## config.mk

```make
export PLATFORM = ihp-sg13g2
export DESIGN_NAME = jstk_spi_reader
export DESIGN_NICKNAME = d
export VERILOG_FILES = /design/src/rtl/jstk_spi_reader.sv
export SDC_FILE = /design/constraint.sdc
export NUM_CORES = 1
export LEC_CHECK = 0
export ABC_CLOCK_PERIOD_IN_PS = 1800
export BUFFER_PORTS_ARGS = -buffer_cell sg13g2_buf_2
export CORE_ASPECT_RATIO = 0.5
export CORE_MARGIN = 18
export CORE_UTILIZATION = 60
export CTS_BUF_LIST = sg13g2_buf_16
export DETAILED_ROUTE_END_ITERATION = 10
export PLACE_DENSITY = 0.94
export SYNTH_ARGS = -nofsm -noshare
export SYNTH_HDL_FRONTEND = slang
export SYNTH_SLANG_ARGS = --single-unit
```

## constraint.sdc

```tcl
create_clock -name clk -period 1.8 [get_ports clk]
set_input_delay 0.09 -clock clk [delete_from_list [all_inputs] [get_ports clk]]
set_output_delay 0.09 -clock clk [all_outputs]
set_load 0.01 [all_outputs]
```

## src/rtl/jstk_spi_reader.sv

```systemverilog
// Pmod JSTK poller: clocks a 5-byte SPI mode-0 transaction, then publishes X/Y/buttons.
// Optional macro JSTK_LED_TX_EN sends the LED command in byte 0; otherwise MOSI stays 0.
//
// state | meaning
// IDLE  | ss high, waiting IDLE_CYC cycles between transactions
// SETUP | ss low, SS_SETUP_CYC cycles before the first SCLK low phase
// LOW   | sclk low half-period, mosi presents the current TX bit
// HIGH  | sclk high half-period, miso sampled on its first cycle
// GAP   | inter-byte pause with ss still low
// DONE  | single cycle, ss high, results published with data_valid
module jstk_spi_reader #(
  parameter int HALF_DIV     = 750,
  parameter int SS_SETUP_CYC = 1500,
  parameter int GAP_CYC      = 1000,
  parameter int IDLE_CYC     = 100000
) (
  input  logic       clk,
  input  logic       rst,
  input  logic       miso,
  input  logic [1:0] led,
  output logic       ss,
  output logic       sclk,
  output logic       mosi,
  output logic [9:0] x_val,
  output logic [9:0] y_val,
  output logic [2:0] buttons,
  output logic       data_valid
);

  localparam int MAX_A = (HALF_DIV > SS_SETUP_CYC) ? HALF_DIV : SS_SETUP_CYC;
  localparam int MAX_B = (GAP_CYC > IDLE_CYC) ? GAP_CYC : IDLE_CYC;
  localparam int MAX_C = (MAX_A > MAX_B) ? MAX_A : MAX_B;
  localparam int CW    = $clog2(MAX_C + 1);

  localparam logic [CW-1:0] HALF_TC  = CW'(HALF_DIV - 1);
  localparam logic [CW-1:0] SETUP_TC = CW'(SS_SETUP_CYC - 1);
  localparam logic [CW-1:0] GAP_TC   = CW'(GAP_CYC - 1);
  localparam logic [CW-1:0] IDLE_TC  = CW'(IDLE_CYC - 1);
  localparam logic [CW-1:0] CNT_ONE  = CW'(1);

  typedef enum logic [2:0] {IDLE, SETUP, LOW, HIGH, GAP, DONE} state_t;

  state_t        state_q, state_d;
  logic [CW-1:0] cnt_q, cnt_d;
  logic [2:0]    bit_q, bit_d;
  logic [2:0]    byte_q, byte_d;
  logic [7:0]    shreg_q, shreg_d;
  logic [7:0]    b0_q, b0_d;
  logic [1:0]    b1_q, b1_d;
  logic [7:0]    b2_q, b2_d;
  logic [1:0]    b3_q, b3_d;
  logic [9:0]    x_val_q, x_val_d;
  logic [9:0]    y_val_q, y_val_d;
  logic [2:0]    buttons_q, buttons_d;
  logic          data_valid_q, data_valid_d;
  logic          ss_q, ss_d;
  logic          sclk_q, sclk_d;
  logic          mosi_q, mosi_d;

  always_comb begin
    state_d      = state_q;
    cnt_d        = cnt_q + CNT_ONE;
    bit_d        = bit_q;
    byte_d       = byte_q;
    shreg_d      = shreg_q;
    b0_d         = b0_q;
    b1_d         = b1_q;
    b2_d         = b2_q;
    b3_d         = b3_q;
    x_val_d      = x_val_q;
    y_val_d      = y_val_q;
    buttons_d    = buttons_q;
    data_valid_d = 1'b0;

    case (state_q)
      IDLE: begin
        if (cnt_q == IDLE_TC) begin
          state_d = SETUP;
          cnt_d   = '0;
        end
      end
      SETUP: begin
        if (cnt_q == SETUP_TC) begin
          state_d = LOW;
          cnt_d   = '0;
          bit_d   = 3'd0;
          byte_d  = 3'd0;
        end
      end
      LOW: begin
        if (cnt_q == HALF_TC) begin
          state_d = HIGH;
          cnt_d   = '0;
        end
      end
      HIGH: begin
        if (cnt_q == '0) shreg_d = {shreg_q[6:0], miso};
        // shreg_d is used at the exit so a one-cycle half-period still captures bit 7
        if (cnt_q == HALF_TC) begin
          cnt_d = '0;
          if (bit_q == 3'd7) begin
            case (byte_q)
              3'd0:    b0_d = shreg_d;
              3'd1:    b1_d = shreg_d[1:0];
              3'd2:    b2_d = shreg_d;
              3'd3:    b3_d = shreg_d[1:0];
              default: ;
            endcase
            if (byte_q == 3'd4) begin
              state_d      = DONE;
              x_val_d      = {b1_q, b0_q};
              y_val_d      = {b3_q, b2_q};
              buttons_d    = shreg_d[2:0];
              data_valid_d = 1'b1;
            end else begin
              state_d = GAP;
            end
          end else begin
            bit_d   = bit_q + 3'd1;
            state_d = LOW;
          end
        end
      end
      GAP: begin
        if (cnt_q == GAP_TC) begin
          state_d = LOW;
          cnt_d   = '0;
          bit_d   = 3'd0;
          byte_d  = byte_q + 3'd1;
        end
      end
      DONE: begin
        state_d = IDLE;
        cnt_d   = '0;
      end
      default: begin
        state_d = IDLE;
        cnt_d   = '0;
      end
    endcase

    // Pin outputs follow the next state so they are registered yet aligned with it
    ss_d   = !(state_d == SETUP || state_d == LOW || state_d == HIGH || state_d == GAP);
    sclk_d = (state_d == HIGH);
  end

`ifdef JSTK_LED_TX_EN
  logic [1:0] led_q, led_d;
  logic [7:0] tx_byte;

  always_comb begin
    led_d = led_q;
    if (state_q == IDLE && state_d == SETUP) led_d = led;
    tx_byte = (byte_d == 3'd0) ? {6'b100000, led_d} : 8'h00;
    mosi_d  = 1'b0;
    if (state_d == LOW || state_d == HIGH) mosi_d = tx_byte[3'd7 - bit_d];
  end

  always_ff @(posedge clk) begin
    if (rst) led_q <= 2'b00;
    else     led_q <= led_d;
  end
`else
  logic unused_led;
  assign unused_led = ^led;

  always_comb begin
    mosi_d = 1'b0;
  end
`endif

  always_ff @(posedge clk) begin
    if (rst) begin
      state_q      <= IDLE;
      cnt_q        <= '0;
      bit_q        <= 3'd0;
      byte_q       <= 3'd0;
      shreg_q      <= 8'h00;
      b0_q         <= 8'h00;
      b1_q         <= 2'b00;
      b2_q         <= 8'h00;
      b3_q         <= 2'b00;
      x_val_q      <= 10'd512;
      y_val_q      <= 10'd512;
      buttons_q    <= 3'b000;
      data_valid_q <= 1'b0;
      ss_q         <= 1'b1;
      sclk_q       <= 1'b0;
      mosi_q       <= 1'b0;
    end else begin
      state_q      <= state_d;
      cnt_q        <= cnt_d;
      bit_q        <= bit_d;
      byte_q       <= byte_d;
      shreg_q      <= shreg_d;
      b0_q         <= b0_d;
      b1_q         <= b1_d;
      b2_q         <= b2_d;
      b3_q         <= b3_d;
      x_val_q      <= x_val_d;
      y_val_q      <= y_val_d;
      buttons_q    <= buttons_d;
      data_valid_q <= data_valid_d;
      ss_q         <= ss_d;
      sclk_q       <= sclk_d;
      mosi_q       <= mosi_d;
    end
  end

  assign ss         = ss_q;
  assign sclk       = sclk_q;
  assign mosi       = mosi_q;
  assign x_val      = x_val_q;
  assign y_val      = y_val_q;
  assign buttons    = buttons_q;
  assign data_valid = data_valid_q;

endmodule

```

==> report_table.html, run 1 <==
<table>
<tr><th>Metric</th><th>Value</th></tr>
<tr><th colspan="2">Worst setup path</th></tr>
<tr><td>Worst path most repeated cell</td><td>sg13g2_nor4_2</td></tr>
<tr><td>Maximum fanout along the worst path</td><td>6</td></tr>
<tr><td>Cells traversed along the worst timing path</td><td>or3_1, nor4_2, nand4_1, buf_2, nor4_2, buf_1, nand2b_1, a21oi_2</td></tr>
<tr><td>Critical path capture point type</td><td>flop</td></tr>
<tr><td>Cell type of the slowest stage on the worst timing path</td><td>sg13g2_nor4_2</td></tr>
<tr><td>Critical path arrival</td><td>1.74 ns</td></tr>
<tr><td>Critical path's largest stage delay</td><td>0.26 ns</td></tr>
<tr><td>Launching element type of the critical path</td><td>flop</td></tr>
<tr><td>Critical path required time</td><td>1.88 ns</td></tr>
<tr><td>Type of the worst setup path</td><td>flop to flop</td></tr>
<tr><th colspan="2">Timing</th></tr>
<tr><td>Final number of hold-violating endpoints</td><td>0</td></tr>
<tr><td>Tmin final</td><td>1.65 ns</td></tr>
<tr><td>Relative slew slack</td><td>0.889</td></tr>
<tr><td>Final setup violation count</td><td>0</td></tr>
<tr><td>Slew at the pin closest to its max-slew limit</td><td>0.279 ns</td></tr>
<tr><td>Max-fanout violation count</td><td>1</td></tr>
<tr><td>Pins Over Slew Limit</td><td>0</td></tr>
<tr><td>Final period util</td><td>0.919</td></tr>
<tr><td>Worst setup skew after layout</td><td>0.00627 ns</td></tr>
<tr><td>Hold slack final</td><td>0.0636 ns</td></tr>
<tr><td>F_max</td><td>0.605 GHz</td></tr>
<tr><td>Final worst setup slack</td><td>0.147 ns</td></tr>
<tr><td>Summed negative setup slack over all endpoints</td><td>0 ns</td></tr>
<tr><th colspan="2">Synth</th></tr>
<tr><td>Yosys warning count</td><td>1</td></tr>
<tr><td>Share of the synthesized netlist area taken by xor and xnor gates</td><td>0.0224</td></tr>
<tr><td>Post-synthesis cell count</td><td>464</td></tr>
<tr><td>Portion of the post-synthesis area used by sequential elements</td><td>0.504</td></tr>
<tr><td>Area of the mapped netlist</td><td>0.00777 mm2</td></tr>
<tr><td>Post-synthesis simple-gate area fraction</td><td>0.277</td></tr>
<tr><td>Fraction of synthesized area in multiplexers</td><td>0.0402</td></tr>
<tr><td>Top_reg_cell synth</td><td>sg13g2_dfrbpq_1</td></tr>
<tr><td>Fraction of the mapped netlist area in compound gates</td><td>0.0929</td></tr>
<tr><td>Largest family of logic cells by synthesized area</td><td>simple AND/OR/NAND/NOR gates</td></tr>
<tr><td>Avg Inst Size Synth</td><td>16.7 um2</td></tr>
<tr><td>Number of flip-flops and latches in the synthesized netlist</td><td>80</td></tr>
<tr><td>Distinct cells, synth</td><td>37</td></tr>
<tr><th colspan="2">Floorplan</th></tr>
<tr><td>Horizontal die dimension</td><td>197 um</td></tr>
<tr><td>Core region area</td><td>0.0127 mm2</td></tr>
<tr><td>Die Area</td><td>0.0229 mm2</td></tr>
<tr><td>FP Rows</td><td>21</td></tr>
<tr><td>I/O pin count</td><td>32</td></tr>
<tr><td>Vertical die dimension</td><td>116 um</td></tr>
<tr><td>Initial Util</td><td>0.610</td></tr>
<tr><td>TAP cells</td><td>0</td></tr>
<tr><th colspan="2">Cells and area</th></tr>
<tr><td>Fraction of final layout cells sized beyond drive strength 1</td><td>0.159</td></tr>
<tr><td>Layout area overhead</td><td>19.1%</td></tr>
<tr><td>Antenna diodes</td><td>0</td></tr>
<tr><td>Final net count</td><td>593</td></tr>
<tr><th colspan="2">Pwr</th></tr>
<tr><td>P_int</td><td>3.79 mW</td></tr>
<tr><td>Areal power density over the cells</td><td>477 mW/mm2</td></tr>
<tr><td>Portion of total power attributed to sequential cells</td><td>0.547</td></tr>
<tr><td>Switching Fraction</td><td>0.140</td></tr>
<tr><td>Portion of total power attributed to the clock network</td><td>0.434</td></tr>
<tr><td>Leak</td><td>282 nW</td></tr>
<tr><td>Share of total power in combinational logic</td><td>0.019</td></tr>
<tr><td>IR drop worst, VDD</td><td>15.1 mV</td></tr>
<tr><td>Switching power of the nets</td><td>0.620 mW</td></tr>
<tr><th colspan="2">Placement</th></tr>
<tr><td>Routability Congestion</td><td>0.530</td></tr>
<tr><td>Number of port buffers</td><td>28</td></tr>
<tr><td>Worst-case setup slack after placement</td><td>0.0951 ns</td></tr>
<tr><td>Hpwl dp</td><td>9.88 mm</td></tr>
<tr><th colspan="2">Route</th></tr>
<tr><td>Sum of routed wire length over all layers</td><td>13.5 mm</td></tr>
<tr><td>Routed vias/inst</td><td>6.04</td></tr>
<tr><td>First-pass iteration count of the detailed router</td><td>4</td></tr>
<tr><td>DRC violation count after routing</td><td>0</td></tr>
<tr><td>Number of nets still failing antenna checks after routing</td><td>0</td></tr>
<tr><td>Detailed-route via count</td><td>3539</td></tr>
<tr><td>Detailed-route wire length per cell</td><td>23.1 um</td></tr>
<tr><td>Detailed Route Iter0 Violations</td><td>245</td></tr>
<tr><th colspan="2">Global route</th></tr>
<tr><td>Final global-route overflow total</td><td>0</td></tr>
<tr><td>First-pass GRT wire length</td><td>21.8 mm</td></tr>
<tr><td>Vias in the first global route</td><td>3428</td></tr>
<tr><td>Maximum number of pins on one net before global-route repair</td><td>17</td></tr>
<tr><td>GRT Overall Usage</td><td>0.0815</td></tr>
<tr><td>Initial antenna violation count</td><td>0</td></tr>
<tr><th colspan="2">Status</th></tr>
<tr><td>Outcome</td><td>complete, but fails checks</td></tr>
<tr><td>Violated checks</td><td>fanout limit</td></tr>
<tr><th colspan="2">Clock tree</th></tr>
<tr><td>Number of levels the H-tree was split into</td><td>4</td></tr>
<tr><td>Number of buffers between clock root and the deepest sink</td><td>2</td></tr>
<tr><td>Clock input transition at the sequential cells of the worst setup and hold paths</td><td>0.02 ns</td></tr>
<tr><td>Clock insertion delay at the later pin of the skew report</td><td>0.21 ns</td></tr>
<tr><td>Number of CTS-inserted buffers</td><td>17</td></tr>
<tr><td>Clock sink total</td><td>80</td></tr>
<tr><td>TritonCTS clock tree</td><td>done</td></tr>
<tr><td>Library cell used as clock root buffer</td><td>sg13g2_buf_16</td></tr>
<tr><th colspan="2">Min path</th></tr>
<tr><td>Kind of path behind the tightest hold check</td><td>primary input to flop</td></tr>
<tr><th colspan="2">Run</th></tr>
<tr><td># Max-Cap Violations</td><td>0</td></tr>
</table>
power groups by stage:
stage / clock network [mW] / registers (mW) / logic, mW
after CTS: 1.93 / 2.41 / 0.0796
after global routing: 2.00 / 2.41 / 0.0951
final: 1.91 / 2.41 / 0.0855
after detailed placement: 0 / 2.43 / 0.0783
after global placement: 0 / 2.43 / 0.0763
after floorplan: 0 / 2.43 / 0.0667
critical path, delay by kind of cell (launching register included):
family / cells / cell delay (ns)
compound gates: 1 / 0.05
buf+inv: 2 / 0.33
flops: 1 / 0.21
simple gates: 5 / 0.95
cells in the mapped netlist, types with 5 or more instances:
library cell | instances | share of area
sg13g2_o21ai_1 | 6 | 0.0070
sg13g2_a21o_1 | 6 | 0.0098
sg13g2_buf_8 | 5 | 0.015
sg13g2_buf_2 | 13 | 0.015
sg13g2_xor2_1 | 6 | 0.011
sg13g2_inv_1 | 10 | 0.0070
sg13g2_nand2b_1 | 29 | 0.034
sg13g2_and2_1 | 16 | 0.019
sg13g2_mux2_1 | 15 | 0.035
sg13g2_nor4_1 | 10 | 0.014
sg13g2_a21oi_1 | 34 | 0.040
sg13g2_nand2_1 | 67 | 0.063
sg13g2_nand2_2 | 16 | 0.022
sg13g2_nor2_1 | 33 | 0.031
sg13g2_buf_1 | 18 | 0.017
sg13g2_dfrbpq_1 | 80 | 0.50
sg13g2_a21oi_2 | 16 | 0.030
sg13g2_xnor2_1 | 6 | 0.011
sg13g2_nor2b_1 | 8 | 0.0093
sg13g2_nand3_1 | 12 | 0.014
sg13g2_nand4_1 | 10 | 0.014
sg13g2_nor3_1 | 13 | 0.015
sg13g2_and4_1 | 7 | 0.013
routing by layer:
metal / GRT usage / wire [um] / vias to the layer above
Metal5: 0 / 13 / -
Metal4: 0.00215 / 832 / 2
Metal3: 0.116 / 5290 / 166
Metal2: 0.221 / 7390 / 1584
Metal1: - / - / 1787
through the flow:
stage,util,instances,total power [mW],instance area [um2]
2_1_floorplan,-,543,2.49,8340
3_3_place_gp,0.663,565,2.51,8440
3_5_place_dp,0.663,565,2.51,8440
4_1_cts,0.724,582,4.42,9210
5_1_grt,0.727,586,4.50,9260
6_report,0.727,586,4.41,9260
final timing paths:
path | from | to | slack, ns | depth (start not counted)
setup / recovery | cnt_q[12]$_SDFF_PP0_ | b0_q[2]$_SDFFE_PP0P_ | 0.15 | 8
hold / removal | rst | bit_q[1]$_SDFFE_PP0P_ | 0.06 | 2
setup reg to reg | cnt_q[12]$_SDFF_PP0_ | b0_q[2]$_SDFFE_PP0P_ | 0.15 | 8
hold reg to reg | x_val[3]$_SDFFE_PP0P_ | x_val[3]$_SDFFE_PP0P_ | 0.29 | 2
cell families after synthesis:
group	after synthesis
AO/OA/AOI/OAI	66
other	2
flip-flops	80
buffers and inverters	50
XOR/XNOR	12
multiplexers	17
AND/OR/NAND/NOR	237
flip-flops by register name, summed over array words and instances, names as in the netlist:
register    count
b0_q            8
b1_q            2
b2_q            8
b3_q            2
bit_q           3
buttons         3
byte_q          3
cnt_q          17
data_valid      1
sclk            1
shreg_q         8
ss              1
state_q         3
x_val          10
y_val          10
placed cells by master, fill, tap and decap left out, types with 2 or more instances in the layout:
cell type | Yosys | routed
sg13g2_inv_1 | 10 | 10
sg13g2_nor3_1 | 13 | 13
sg13g2_nand2_1 | 67 | 67
sg13g2_xnor2_1 | 6 | 6
sg13g2_buf_2 | 13 | 33
sg13g2_mux2_2 | 2 | 2
sg13g2_nor2b_1 | 8 | 8
sg13g2_mux2_1 | 15 | 15
sg13g2_a21oi_2 | 16 | 16
sg13g2_and4_1 | 7 | 6
sg13g2_and3_1 | 2 | 2
sg13g2_a221oi_1 | 2 | 2
sg13g2_buf_16 | 0 | 17
sg13g2_nand2_2 | 16 | 16
sg13g2_o21ai_1 | 6 | 6
sg13g2_nand3_1 | 12 | 12
sg13g2_or4_1 | 3 | 3
sg13g2_nor4_2 | 4 | 5
sg13g2_and2_1 | 16 | 16
sg13g2_nand2b_1 | 29 | 29
sg13g2_nor4_1 | 10 | 9
sg13g2_dfrbpq_1 | 80 | 80
sg13g2_a21oi_1 | 34 | 34
sg13g2_xor2_1 | 6 | 6
sg13g2_or2_1 | 4 | 4
sg13g2_a22oi_1 | 2 | 2
sg13g2_nand4_1 | 10 | 10
sg13g2_buf_1 | 18 | 31
sg13g2_nor2_1 | 33 | 33
sg13g2_tiehi | 1 | 80
sg13g2_a21o_1 | 6 | 6
cell type report:
class / count / area, um2
Fill cell: 526 / 3470
Sequential cell: 80 / 3920
Timing Repair Buffer: 65 / 539
Clock buffer: 17 / 771
Inverter: 11 / 61.7
Tie cell: 81 / 588
Multi-Input combinational cell: 332 / 3380
timing repair:
action | 4_1_cts | 5_1_grt
hold buffers | 0 | 0
gates resized for setup | 0 | 3
endpoints found under the setup margin | 0 | 22
setup buffers | 0 | 4
hold endpoints to repair | 0 | 0
Note: power is estimated with default switching activity, not from simulation.
==> run 2: changes to the inputs <==
CTS_BUF_LIST = sg13g2_buf_4 sg13g2_buf_8 sg13g2_buf_16   (was sg13g2_buf_16)
==> run 2 against run 1 <==
Compared with the run above: the flow still finishes with violations (fanout limit); global-route usage about the same; maximum frequency is 0.17% higher; largest power group unchanged; register-to-register slack about the same; non-clock buffer count rose by 2; sequential cell count did not move; final area about the same; total power down 0.96%; clock power decreased by 2%; sequential share of layout area hardly changed; critical path depth increased by 1.
==> report_table.html, run 2 (same netlist as run 1, synthesis figures left out) <==
<table>
<tr><th>Metric</th><th>Value</th></tr>
<tr><th colspan="2">Clock tree</th></tr>
<tr><td>TritonCTS clock tree</td><td>done (unchanged)</td></tr>
<tr><td>Number of levels the H-tree was split into</td><td>4 (unchanged)</td></tr>
<tr><td>Library cell used as clock root buffer</td><td>sg13g2_buf_8 (was sg13g2_buf_16)</td></tr>
<tr><td>Clock sink total</td><td>80 (unchanged)</td></tr>
<tr><td>Number of buffers between clock root and the deepest sink</td><td>2 (unchanged)</td></tr>
<tr><td>Number of CTS-inserted buffers</td><td>17 (unchanged)</td></tr>
<tr><td>Clock insertion delay at the later pin of the skew report</td><td>0.29 ns (was 0.21 ns)</td></tr>
<tr><td>Clock input transition at the sequential cells of the worst setup and hold paths</td><td>0.03 ns (was 0.02 ns)</td></tr>
<tr><th colspan="2">Route</th></tr>
<tr><td>Detailed Route Iter0 Violations</td><td>250 (was 245)</td></tr>
<tr><td>Detailed-route via count</td><td>3510 (was 3539)</td></tr>
<tr><td>Sum of routed wire length over all layers</td><td>13.5 mm (about the same)</td></tr>
<tr><td>Metal4 WL</td><td>795 um (was 832 um)</td></tr>
<tr><td>Number of nets still failing antenna checks after routing</td><td>0 (unchanged)</td></tr>
<tr><td>Metal3 Wirelength</td><td>5.22 mm (was 5.29 mm)</td></tr>
<tr><td>Detailed-route wire length per cell</td><td>23.0 um (was 23.1 um)</td></tr>
<tr><td>Routed vias/inst</td><td>5.97 (was 6.04)</td></tr>
<tr><td>DRC violation count after routing</td><td>0 (unchanged)</td></tr>
<tr><td>First-pass iteration count of the detailed router</td><td>5 (was 4)</td></tr>
<tr><td>Wire length on Metal2</td><td>7.51 mm (was 7.39 mm)</td></tr>
<tr><th colspan="2">Pwr</th></tr>
<tr><td>Leak</td><td>280 nW (was 282 nW)</td></tr>
<tr><td>Areal power density over the cells</td><td>472 mW/mm2 (was 477 mW/mm2)</td></tr>
<tr><td>IR drop worst, VDD</td><td>3.62 mV (was 15.1 mV)</td></tr>
<tr><th colspan="2">Floorplan</th></tr>
<tr><td>Vertical die dimension</td><td>116 um (unchanged)</td></tr>
<tr><td>FP Rows</td><td>21 (unchanged)</td></tr>
<tr><td>Horizontal die dimension</td><td>197 um (unchanged)</td></tr>
<tr><td>Die Area</td><td>0.0229 mm2 (unchanged)</td></tr>
<tr><td>Core region area</td><td>0.0127 mm2 (unchanged)</td></tr>
<tr><td>TAP cells</td><td>0 (unchanged)</td></tr>
<tr><td>Initial Util</td><td>0.610 (unchanged)</td></tr>
<tr><td>I/O pin count</td><td>32 (unchanged)</td></tr>
<tr><th colspan="2">Min path</th></tr>
<tr><td>Kind of path behind the tightest hold check</td><td>primary input to flop (unchanged)</td></tr>
<tr><th colspan="2">Status</th></tr>
<tr><td>Violated checks</td><td>fanout limit (unchanged)</td></tr>
<tr><td>Outcome</td><td>complete, but fails checks (unchanged)</td></tr>
<tr><th colspan="2">Placement</th></tr>
<tr><td>Hpwl dp</td><td>9.88 mm (unchanged)</td></tr>
<tr><td>Routability Congestion</td><td>0.530 (unchanged)</td></tr>
<tr><td>Number of port buffers</td><td>28 (unchanged)</td></tr>
<tr><td>Placed cell area</td><td>0.00844 mm2 (unchanged)</td></tr>
<tr><th colspan="2">Timing</th></tr>
<tr><td>Final number of hold-violating endpoints</td><td>0 (unchanged)</td></tr>
<tr><td>Hold slack final</td><td>0.192 ns (was 0.0636 ns)</td></tr>
<tr><td>Worst setup skew after layout</td><td>0.00719 ns (was 0.00627 ns)</td></tr>
<tr><td>Slew at the pin closest to its max-slew limit</td><td>0.292 ns (was 0.279 ns)</td></tr>
<tr><td>Max-fanout violation count</td><td>1 (unchanged)</td></tr>
<tr><td>Tmin final</td><td>1.65 ns (about the same)</td></tr>
<tr><td>Relative slew slack</td><td>0.883 (was 0.889)</td></tr>
<tr><td>Final setup violation count</td><td>0 (unchanged)</td></tr>
<tr><td>Summed negative setup slack over all endpoints</td><td>0 ns (unchanged)</td></tr>
<tr><td>Final period util</td><td>0.917 (was 0.919)</td></tr>
<tr><td>Pins Over Slew Limit</td><td>0 (unchanged)</td></tr>
<tr><td>Unrepaired setup endpoints after global routing</td><td>no</td></tr>
<tr><td>F_max</td><td>0.606 GHz (was 0.605 GHz)</td></tr>
<tr><th colspan="2">Cells and area</th></tr>
<tr><td>Antenna diodes</td><td>0 (unchanged)</td></tr>
<tr><td>Fraction of final layout cells sized beyond drive strength 1</td><td>0.162 (was 0.159)</td></tr>
<tr><td>Layout area overhead</td><td>19.2% (was 19.1%)</td></tr>
<tr><td>Fill cell instance count of the final layout</td><td>529 (was 526)</td></tr>
<tr><td>Final net count</td><td>595 (was 593)</td></tr>
<tr><td>Core Util, Final</td><td>0.728 (was 0.727)</td></tr>
<tr><td>Post-route design area</td><td>0.00926 mm2 (about the same)</td></tr>
<tr><td>Most used cells in the layout excluding fill and tap cells</td><td>80 x sg13g2_dfrbpq_1, 80 x sg13g2_tiehi, 66 x sg13g2_nand2_1, 34 x sg13g2_a21oi_1, 34 x sg13g2_buf_2 (was 80 x sg13g2_dfrbpq_1, 80 x sg13g2_tiehi, 67 x sg13g2_nand2_1, 34 x sg13g2_a21oi_1)</td></tr>
<tr><td>Biggest register</td><td>cnt_q (unchanged)</td></tr>
<tr><td>Number of flip-flops under the largest register name</td><td>17 (unchanged)</td></tr>
<tr><th colspan="2">Worst setup path</th></tr>
<tr><td>Launching element type of the critical path</td><td>flop (unchanged)</td></tr>
<tr><td>Critical path arrival</td><td>1.82 ns (was 1.74 ns)</td></tr>
<tr><td>Critical path required time</td><td>1.96 ns (was 1.88 ns)</td></tr>
<tr><td>Maximum fanout along the worst path</td><td>7 (was 6)</td></tr>
<tr><td>Type of the worst setup path</td><td>flop to flop (unchanged)</td></tr>
<tr><td>Critical path capture point type</td><td>flop (unchanged)</td></tr>
<tr><th colspan="2">Global route</th></tr>
<tr><td>Vias in the first global route</td><td>3434 (was 3428)</td></tr>
<tr><td>First-pass GRT wire length</td><td>21.8 mm (about the same)</td></tr>
<tr><td>Maximum number of pins on one net before global-route repair</td><td>17 (unchanged)</td></tr>
<tr><td>GRT Overall Usage</td><td>0.0816 (was 0.0815)</td></tr>
<tr><td>Initial antenna violation count</td><td>0 (unchanged)</td></tr>
<tr><td>Final global-route overflow total</td><td>0 (unchanged)</td></tr>
<tr><th colspan="2">Run</th></tr>
<tr><td># Max-Cap Violations</td><td>0 (unchanged)</td></tr>
</table>
==> run 2: cell count changes in the layout (fill, tap and decap cells not counted), sizes merged <==
| cell | delta |
|---|---|
| dlygate4sd3 | +1 |
| buf | +1 |
==> run 2: power by group <==
part | internal, mW | switching (mW) | total, mW
sequential | 2.40 | 0.00556 | 2.41
combinational | 0.0268 | 0.0593 | 0.0861
clock | 1.33 | 0.546 | 1.87
==> run 2: layout make-up <==
| class | count | area, um2 | area share |
|---|---|---|---|
| timing repair buffer | 67 | 564 | 0.0609 |
| clock buffer | 17 | 749 | 0.0809 |
| sequential | 80 | 3920 | 0.423 |
| multi-input combinational | 332 | 3380 | 0.365 |
| tie | 81 | 588 | 0.0635 |
| inverter | 11 | 61.7 | 0.00666 |
==> run 2: path summary, 6_finish.rpt <==
| check | start | to | slack, ns | cells past startpoint |
|---|---|---|---|---|
| worst max-delay path | cnt_q[12]$_SDFF_PP0_ | buttons[2]$_SDFFE_PP0P_ | 0.15 | 9 |
| worst min-delay path | miso | b0_q[0]$_SDFFE_PP0P_ | 0.19 | 4 |
| worst max register to register | cnt_q[12]$_SDFF_PP0_ | buttons[2]$_SDFFE_PP0P_ | 0.15 | 9 |
| worst min register to register | x_val[2]$_SDFFE_PP0P_ | x_val[2]$_SDFFE_PP0P_ | 0.29 | 2 |
==> run 2: per-stage QoR <==
step                      total power [mW]  setup slack [ns]  cells
after floorplan                       2.49             0.367    543
after global placement                2.51             0.194    565
after detailed placement              2.51            0.0951    565
after CTS                             4.39            0.0687    583
after global routing                  4.47           0.00755    588
final                                 4.37             0.149    588
==> run 2: worst max-delay path, stage by stage, from the launching register on <==
cell	delay, ns
sg13g2_dfrbpq_1	0.21
sg13g2_or3_1	0.24
sg13g2_nor4_2	0.19
sg13g2_nand4_1	0.15
sg13g2_buf_2	0.15
sg13g2_or2_2	0.22
sg13g2_buf_4	0.12
sg13g2_buf_1	0.11
sg13g2_nand2_1	0.07
sg13g2_a21oi_1	0.06
==> run 2: layer usage <==
metal / share of wire / vias to the layer above / GRT usage
Metal5: 0.00096 / - / 0
Metal4: 0.059 / 2 / 0.000587
Metal3: 0.39 / 146 / 0.114
Metal2: 0.55 / 1568 / 0.225
Metal1: - / 1794 / -
==> run 2: what timing repair did <==
action,CTS,global route
endpoints found under the hold margin,2,0
endpoints found under the setup margin,0,29
hold buffers,1,0
gates resized for setup,0,4
setup buffers,0,5
==> run 3: changes to the inputs <==
BUFFER_PORTS_ARGS = unset   (was -buffer_cell sg13g2_buf_2)
CORE_UTILIZATION = 62   (was 60)
CTS_BUF_LIST = unset   (was sg13g2_buf_4 sg13g2_buf_8 sg13g2_buf_16)
DONT_BUFFER_PORTS = 1   (was unset)
PLACE_DENSITY = 0.93   (was 0.94)
==> run 3 against run 2 <==
Compared with the run above: the flow still finishes with violations (fanout limit); worst setup slack lost 0.038 ns; hold slack worse by 0.17 ns; register-to-register slack worse by 0.04 ns; routed wire length grew 0.20%; sequential power barely moved; clock-buffer cell count is the same; clock power hardly changed; sequential cell count stayed put.
==> report_table.html, run 3 (same netlist as run 1, synthesis figures left out) <==
<table>
<tr><th>Metric</th><th>Value</th></tr>
<tr><th colspan="2">Clock tree</th></tr>
<tr><td>Number of buffers between clock root and the deepest sink</td><td>2 (unchanged)</td></tr>
<tr><td>Clock insertion delay at the later pin of the skew report</td><td>0.29 ns (about the same)</td></tr>
<tr><td>Clock input transition at the sequential cells of the worst setup and hold paths</td><td>0.03 ns (about the same)</td></tr>
<tr><td>Number of CTS-inserted buffers</td><td>17 (unchanged)</td></tr>
<tr><td>TritonCTS clock tree</td><td>done (unchanged)</td></tr>
<tr><td>Library cell used as clock root buffer</td><td>sg13g2_buf_8 (unchanged)</td></tr>
<tr><td>Clock sink total</td><td>80 (unchanged)</td></tr>
<tr><td>Number of levels the H-tree was split into</td><td>4 (unchanged)</td></tr>
<tr><th colspan="2">Cells and area</th></tr>
<tr><td>Core Util, Final</td><td>0.755 (was 0.728)</td></tr>
<tr><td>Number of flip-flops under the largest register name</td><td>17 (unchanged)</td></tr>
<tr><td>Fraction of final layout cells sized beyond drive strength 1</td><td>0.114 (was 0.162)</td></tr>
<tr><td>Biggest register</td><td>cnt_q (unchanged)</td></tr>
<tr><td>Final net count</td><td>568 (was 595)</td></tr>
<tr><td>Fill cell instance count of the final layout</td><td>479 (was 529)</td></tr>
<tr><td>Antenna diodes</td><td>0 (unchanged)</td></tr>
<tr><td>Layout area overhead</td><td>16.1% (was 19.2%)</td></tr>
<tr><td>Most used cells in the layout excluding fill and tap cells</td><td>80 x sg13g2_dfrbpq_1, 80 x sg13g2_tiehi, 66 x sg13g2_nand2_1, 34 x sg13g2_a21oi_1, 33 x sg13g2_nor2_1 (was 80 x sg13g2_dfrbpq_1, 80 x sg13g2_tiehi, 66 x sg13g2_nand2_1, 34 x sg13g2_a21oi_1, 34 x sg13g2_buf_2)</td></tr>
<tr><td>Post-route design area</td><td>0.00902 mm2 (was 0.00926 mm2)</td></tr>
<tr><td>Cell Count, Final, Fillers Out</td><td>561 (was 588)</td></tr>
<tr><th colspan="2">Timing</th></tr>
<tr><td>Summed negative setup slack over all endpoints</td><td>0 ns (unchanged)</td></tr>
<tr><td>Max-fanout violation count</td><td>1 (unchanged)</td></tr>
<tr><td>Unrepaired setup endpoints after global routing</td><td>no (unchanged)</td></tr>
<tr><td>Relative slew slack</td><td>0.884 (was 0.883)</td></tr>
<tr><td>Tmin final</td><td>1.69 ns (was 1.65 ns)</td></tr>
<tr><td>Final number of hold-violating endpoints</td><td>0 (unchanged)</td></tr>
<tr><td>Final setup violation count</td><td>0 (unchanged)</td></tr>
<tr><td>Slew at the pin closest to its max-slew limit</td><td>0.291 ns (was 0.292 ns)</td></tr>
<tr><td>Hold slack final</td><td>0.0196 ns (was 0.192 ns)</td></tr>
<tr><td>Final period util</td><td>0.938 (was 0.917)</td></tr>
<tr><td>Final worst setup slack</td><td>0.112 ns (was 0.149 ns)</td></tr>
<tr><td>Pins Over Slew Limit</td><td>0 (unchanged)</td></tr>
<tr><td>Worst setup skew after layout</td><td>0.00672 ns (was 0.00719 ns)</td></tr>
<tr><td>F_max</td><td>0.592 GHz (was 0.606 GHz)</td></tr>
<tr><th colspan="2">Worst setup path</th></tr>
<tr><td>Worst path most repeated cell</td><td>sg13g2_buf_1</td></tr>
<tr><td>Critical path's largest stage delay</td><td>0.29 ns (was 0.24 ns)</td></tr>
<tr><td>Critical path arrival</td><td>1.86 ns (was 1.82 ns)</td></tr>
<tr><td>Maximum fanout along the worst path</td><td>6 (was 7)</td></tr>
<tr><td>Launching element type of the critical path</td><td>flop (unchanged)</td></tr>
<tr><td>Cell type of the slowest stage on the worst timing path</td><td>sg13g2_and4_1 (was sg13g2_or3_1)</td></tr>
<tr><td>Critical path required time</td><td>1.97 ns (was 1.96 ns)</td></tr>
<tr><td>Critical path capture point type</td><td>flop (unchanged)</td></tr>
<tr><td>Cells traversed along the worst timing path</td><td>or3_1, buf_1, nor4_1, and4_1, buf_1, mux2_1, nand2b_1, a21oi_1 (was or3_1, nor4_2, nand4_1, buf_2, or2_2, buf_4, buf_1, nand2_1, a21oi_1)</td></tr>
<tr><td>Type of the worst setup path</td><td>flop to flop (unchanged)</td></tr>
<tr><th colspan="2">Min path</th></tr>
<tr><td>Kind of path behind the tightest hold check</td><td>primary input to flop (unchanged)</td></tr>
<tr><th colspan="2">Floorplan</th></tr>
<tr><td>TAP cells</td><td>0 (unchanged)</td></tr>
<tr><td>Core region area</td><td>0.0119 mm2 (was 0.0127 mm2)</td></tr>
<tr><td>Horizontal die dimension</td><td>194 um (was 197 um)</td></tr>
<tr><td>FP Rows</td><td>20 (was 21)</td></tr>
<tr><td>Die Area</td><td>0.0224 mm2 (was 0.0229 mm2)</td></tr>
<tr><td>I/O pin count</td><td>32 (unchanged)</td></tr>
<tr><td>Initial Util</td><td>0.651 (was 0.610)</td></tr>
<tr><td>Vertical die dimension</td><td>115 um (was 116 um)</td></tr>
<tr><th colspan="2">Placement</th></tr>
<tr><td>Placed cell area</td><td>0.00812 mm2 (was 0.00844 mm2)</td></tr>
<tr><td>Hpwl dp</td><td>8.94 mm (was 9.88 mm)</td></tr>
<tr><td>Worst-case setup slack after placement</td><td>0.110 ns (was 0.0951 ns)</td></tr>
<tr><td>Number of port buffers</td><td>0 (was 28)</td></tr>
<tr><td>Routability Congestion</td><td>0.473 (was 0.530)</td></tr>
<tr><td>Number of placed instances with taps included</td><td>528 (was 565)</td></tr>
<tr><th colspan="2">Global route</th></tr>
<tr><td>Vias in the first global route</td><td>3334 (was 3434)</td></tr>
<tr><td>GRT Overall Usage</td><td>0.0822 (was 0.0816)</td></tr>
<tr><td>Maximum number of pins on one net before global-route repair</td><td>53 (was 17)</td></tr>
<tr><td>Initial antenna violation count</td><td>0 (unchanged)</td></tr>
<tr><td>Final global-route overflow total</td><td>0 (unchanged)</td></tr>
<tr><td>First-pass GRT wire length</td><td>20.7 mm (was 21.8 mm)</td></tr>
<tr><th colspan="2">Pwr</th></tr>
<tr><td>Areal power density over the cells</td><td>486 mW/mm2 (was 472 mW/mm2)</td></tr>
<tr><td>Leak</td><td>242 nW (was 280 nW)</td></tr>
<tr><td>IR drop worst, VDD</td><td>4.69 mV (was 3.62 mV)</td></tr>
<tr><td>Final total power</td><td>4.39 mW (was 4.37 mW)</td></tr>
<tr><th colspan="2">Route</th></tr>
<tr><td>Sum of routed wire length over all layers</td><td>13.6 mm (was 13.5 mm)</td></tr>
<tr><td>Detailed Route Iter0 Violations</td><td>272 (was 250)</td></tr>
<tr><td>Detailed-route via count</td><td>3367 (was 3510)</td></tr>
<tr><td>Routed vias/inst</td><td>6.00 (was 5.97)</td></tr>
<tr><td>Number of nets still failing antenna checks after routing</td><td>0 (unchanged)</td></tr>
<tr><td>Detailed-route wire length per cell</td><td>24.2 um (was 23.0 um)</td></tr>
<tr><td>DRC violation count after routing</td><td>0 (unchanged)</td></tr>
<tr><td>First-pass iteration count of the detailed router</td><td>4 (was 5)</td></tr>
<tr><th colspan="2">Run</th></tr>
<tr><td># Max-Cap Violations</td><td>0 (unchanged)</td></tr>
<tr><th colspan="2">Status</th></tr>
<tr><td>Violated checks</td><td>fanout limit (unchanged)</td></tr>
<tr><td>Outcome</td><td>complete, but fails checks (unchanged)</td></tr>
</table>
-- run 3: cell types whose count changed in the layout (fill, tap and decap cells not counted) --
cell | before | now
sg13g2_and4_1 | 6 | 7
sg13g2_and4_2 | 1 | 0
sg13g2_buf_1 | 31 | 32
sg13g2_buf_2 | 34 | 5
sg13g2_buf_4 | 1 | 0
sg13g2_buf_8 | 1 | 2
sg13g2_dlygate4sd3_1 | 1 | 2
sg13g2_nor4_1 | 9 | 10
sg13g2_nor4_2 | 5 | 4
-- run 3: final cells by class --
type / count / area [um2] / share of cell area
sequential: 80 / 3920 / 0.435
multi-input combinational: 332 / 3370 / 0.373
clock buffer: 17 / 749 / 0.0831
tie: 81 / 588 / 0.0652
timing repair buffer: 40 / 334 / 0.0370
inverter: 11 / 61.7 / 0.00684
-- run 3: critical path, delay by kind of cell, from the launching register on --
| kind | cells | cell delay [ns] |
|---|---|---|
| AOI/OAI and AO/OA | 1 | 0.06 |
| muxes | 1 | 0.26 |
| and+or+nand+nor | 4 | 0.74 |
| buffers and inverters | 2 | 0.31 |
| DFF | 1 | 0.20 |
-- run 3: report_power, final --
group	switching (mW)	internal [mW]	total, mW
combinational	0.0603	0.0265	0.0868
clock	0.563	1.33	1.89
sequential	0.00627	2.40	2.41
-- run 3: what timing repair did --
action | 4_1_cts | 5_1_grt
gates resized for setup | 0 | 4
hold endpoints to repair | 54 | 0
setup buffers | 0 | 5
hold buffers | 2 | 0
endpoints found under the setup margin | 0 | 32
-- run 3: path summary, 6_finish.rpt --
check / startpoint / endpoint / slack (ns) / cells past startpoint
setup reg to reg: cnt_q[13]$_SDFF_PP0_ / buttons[2]$_SDFFE_PP0P_ / 0.11 / 8
hold reg to reg: b1_q[0]$_SDFFE_PP0P_ / x_val[8]$_SDFFE_PP0P_ / 0.30 / 2
hold / removal: rst / cnt_q[3]$_SDFF_PP0_ / 0.02 / 2
setup / recovery: cnt_q[13]$_SDFF_PP0_ / buttons[2]$_SDFFE_PP0P_ / 0.11 / 8
-- run 3: routing by layer --
metal	vias to the layer above	wire, um	GRT usage
Metal2	1502	7390	0.225
Metal4	0	896	0.00209
Metal3	130	5290	0.117
Metal5	-	0	0
Metal1	1735	-	-
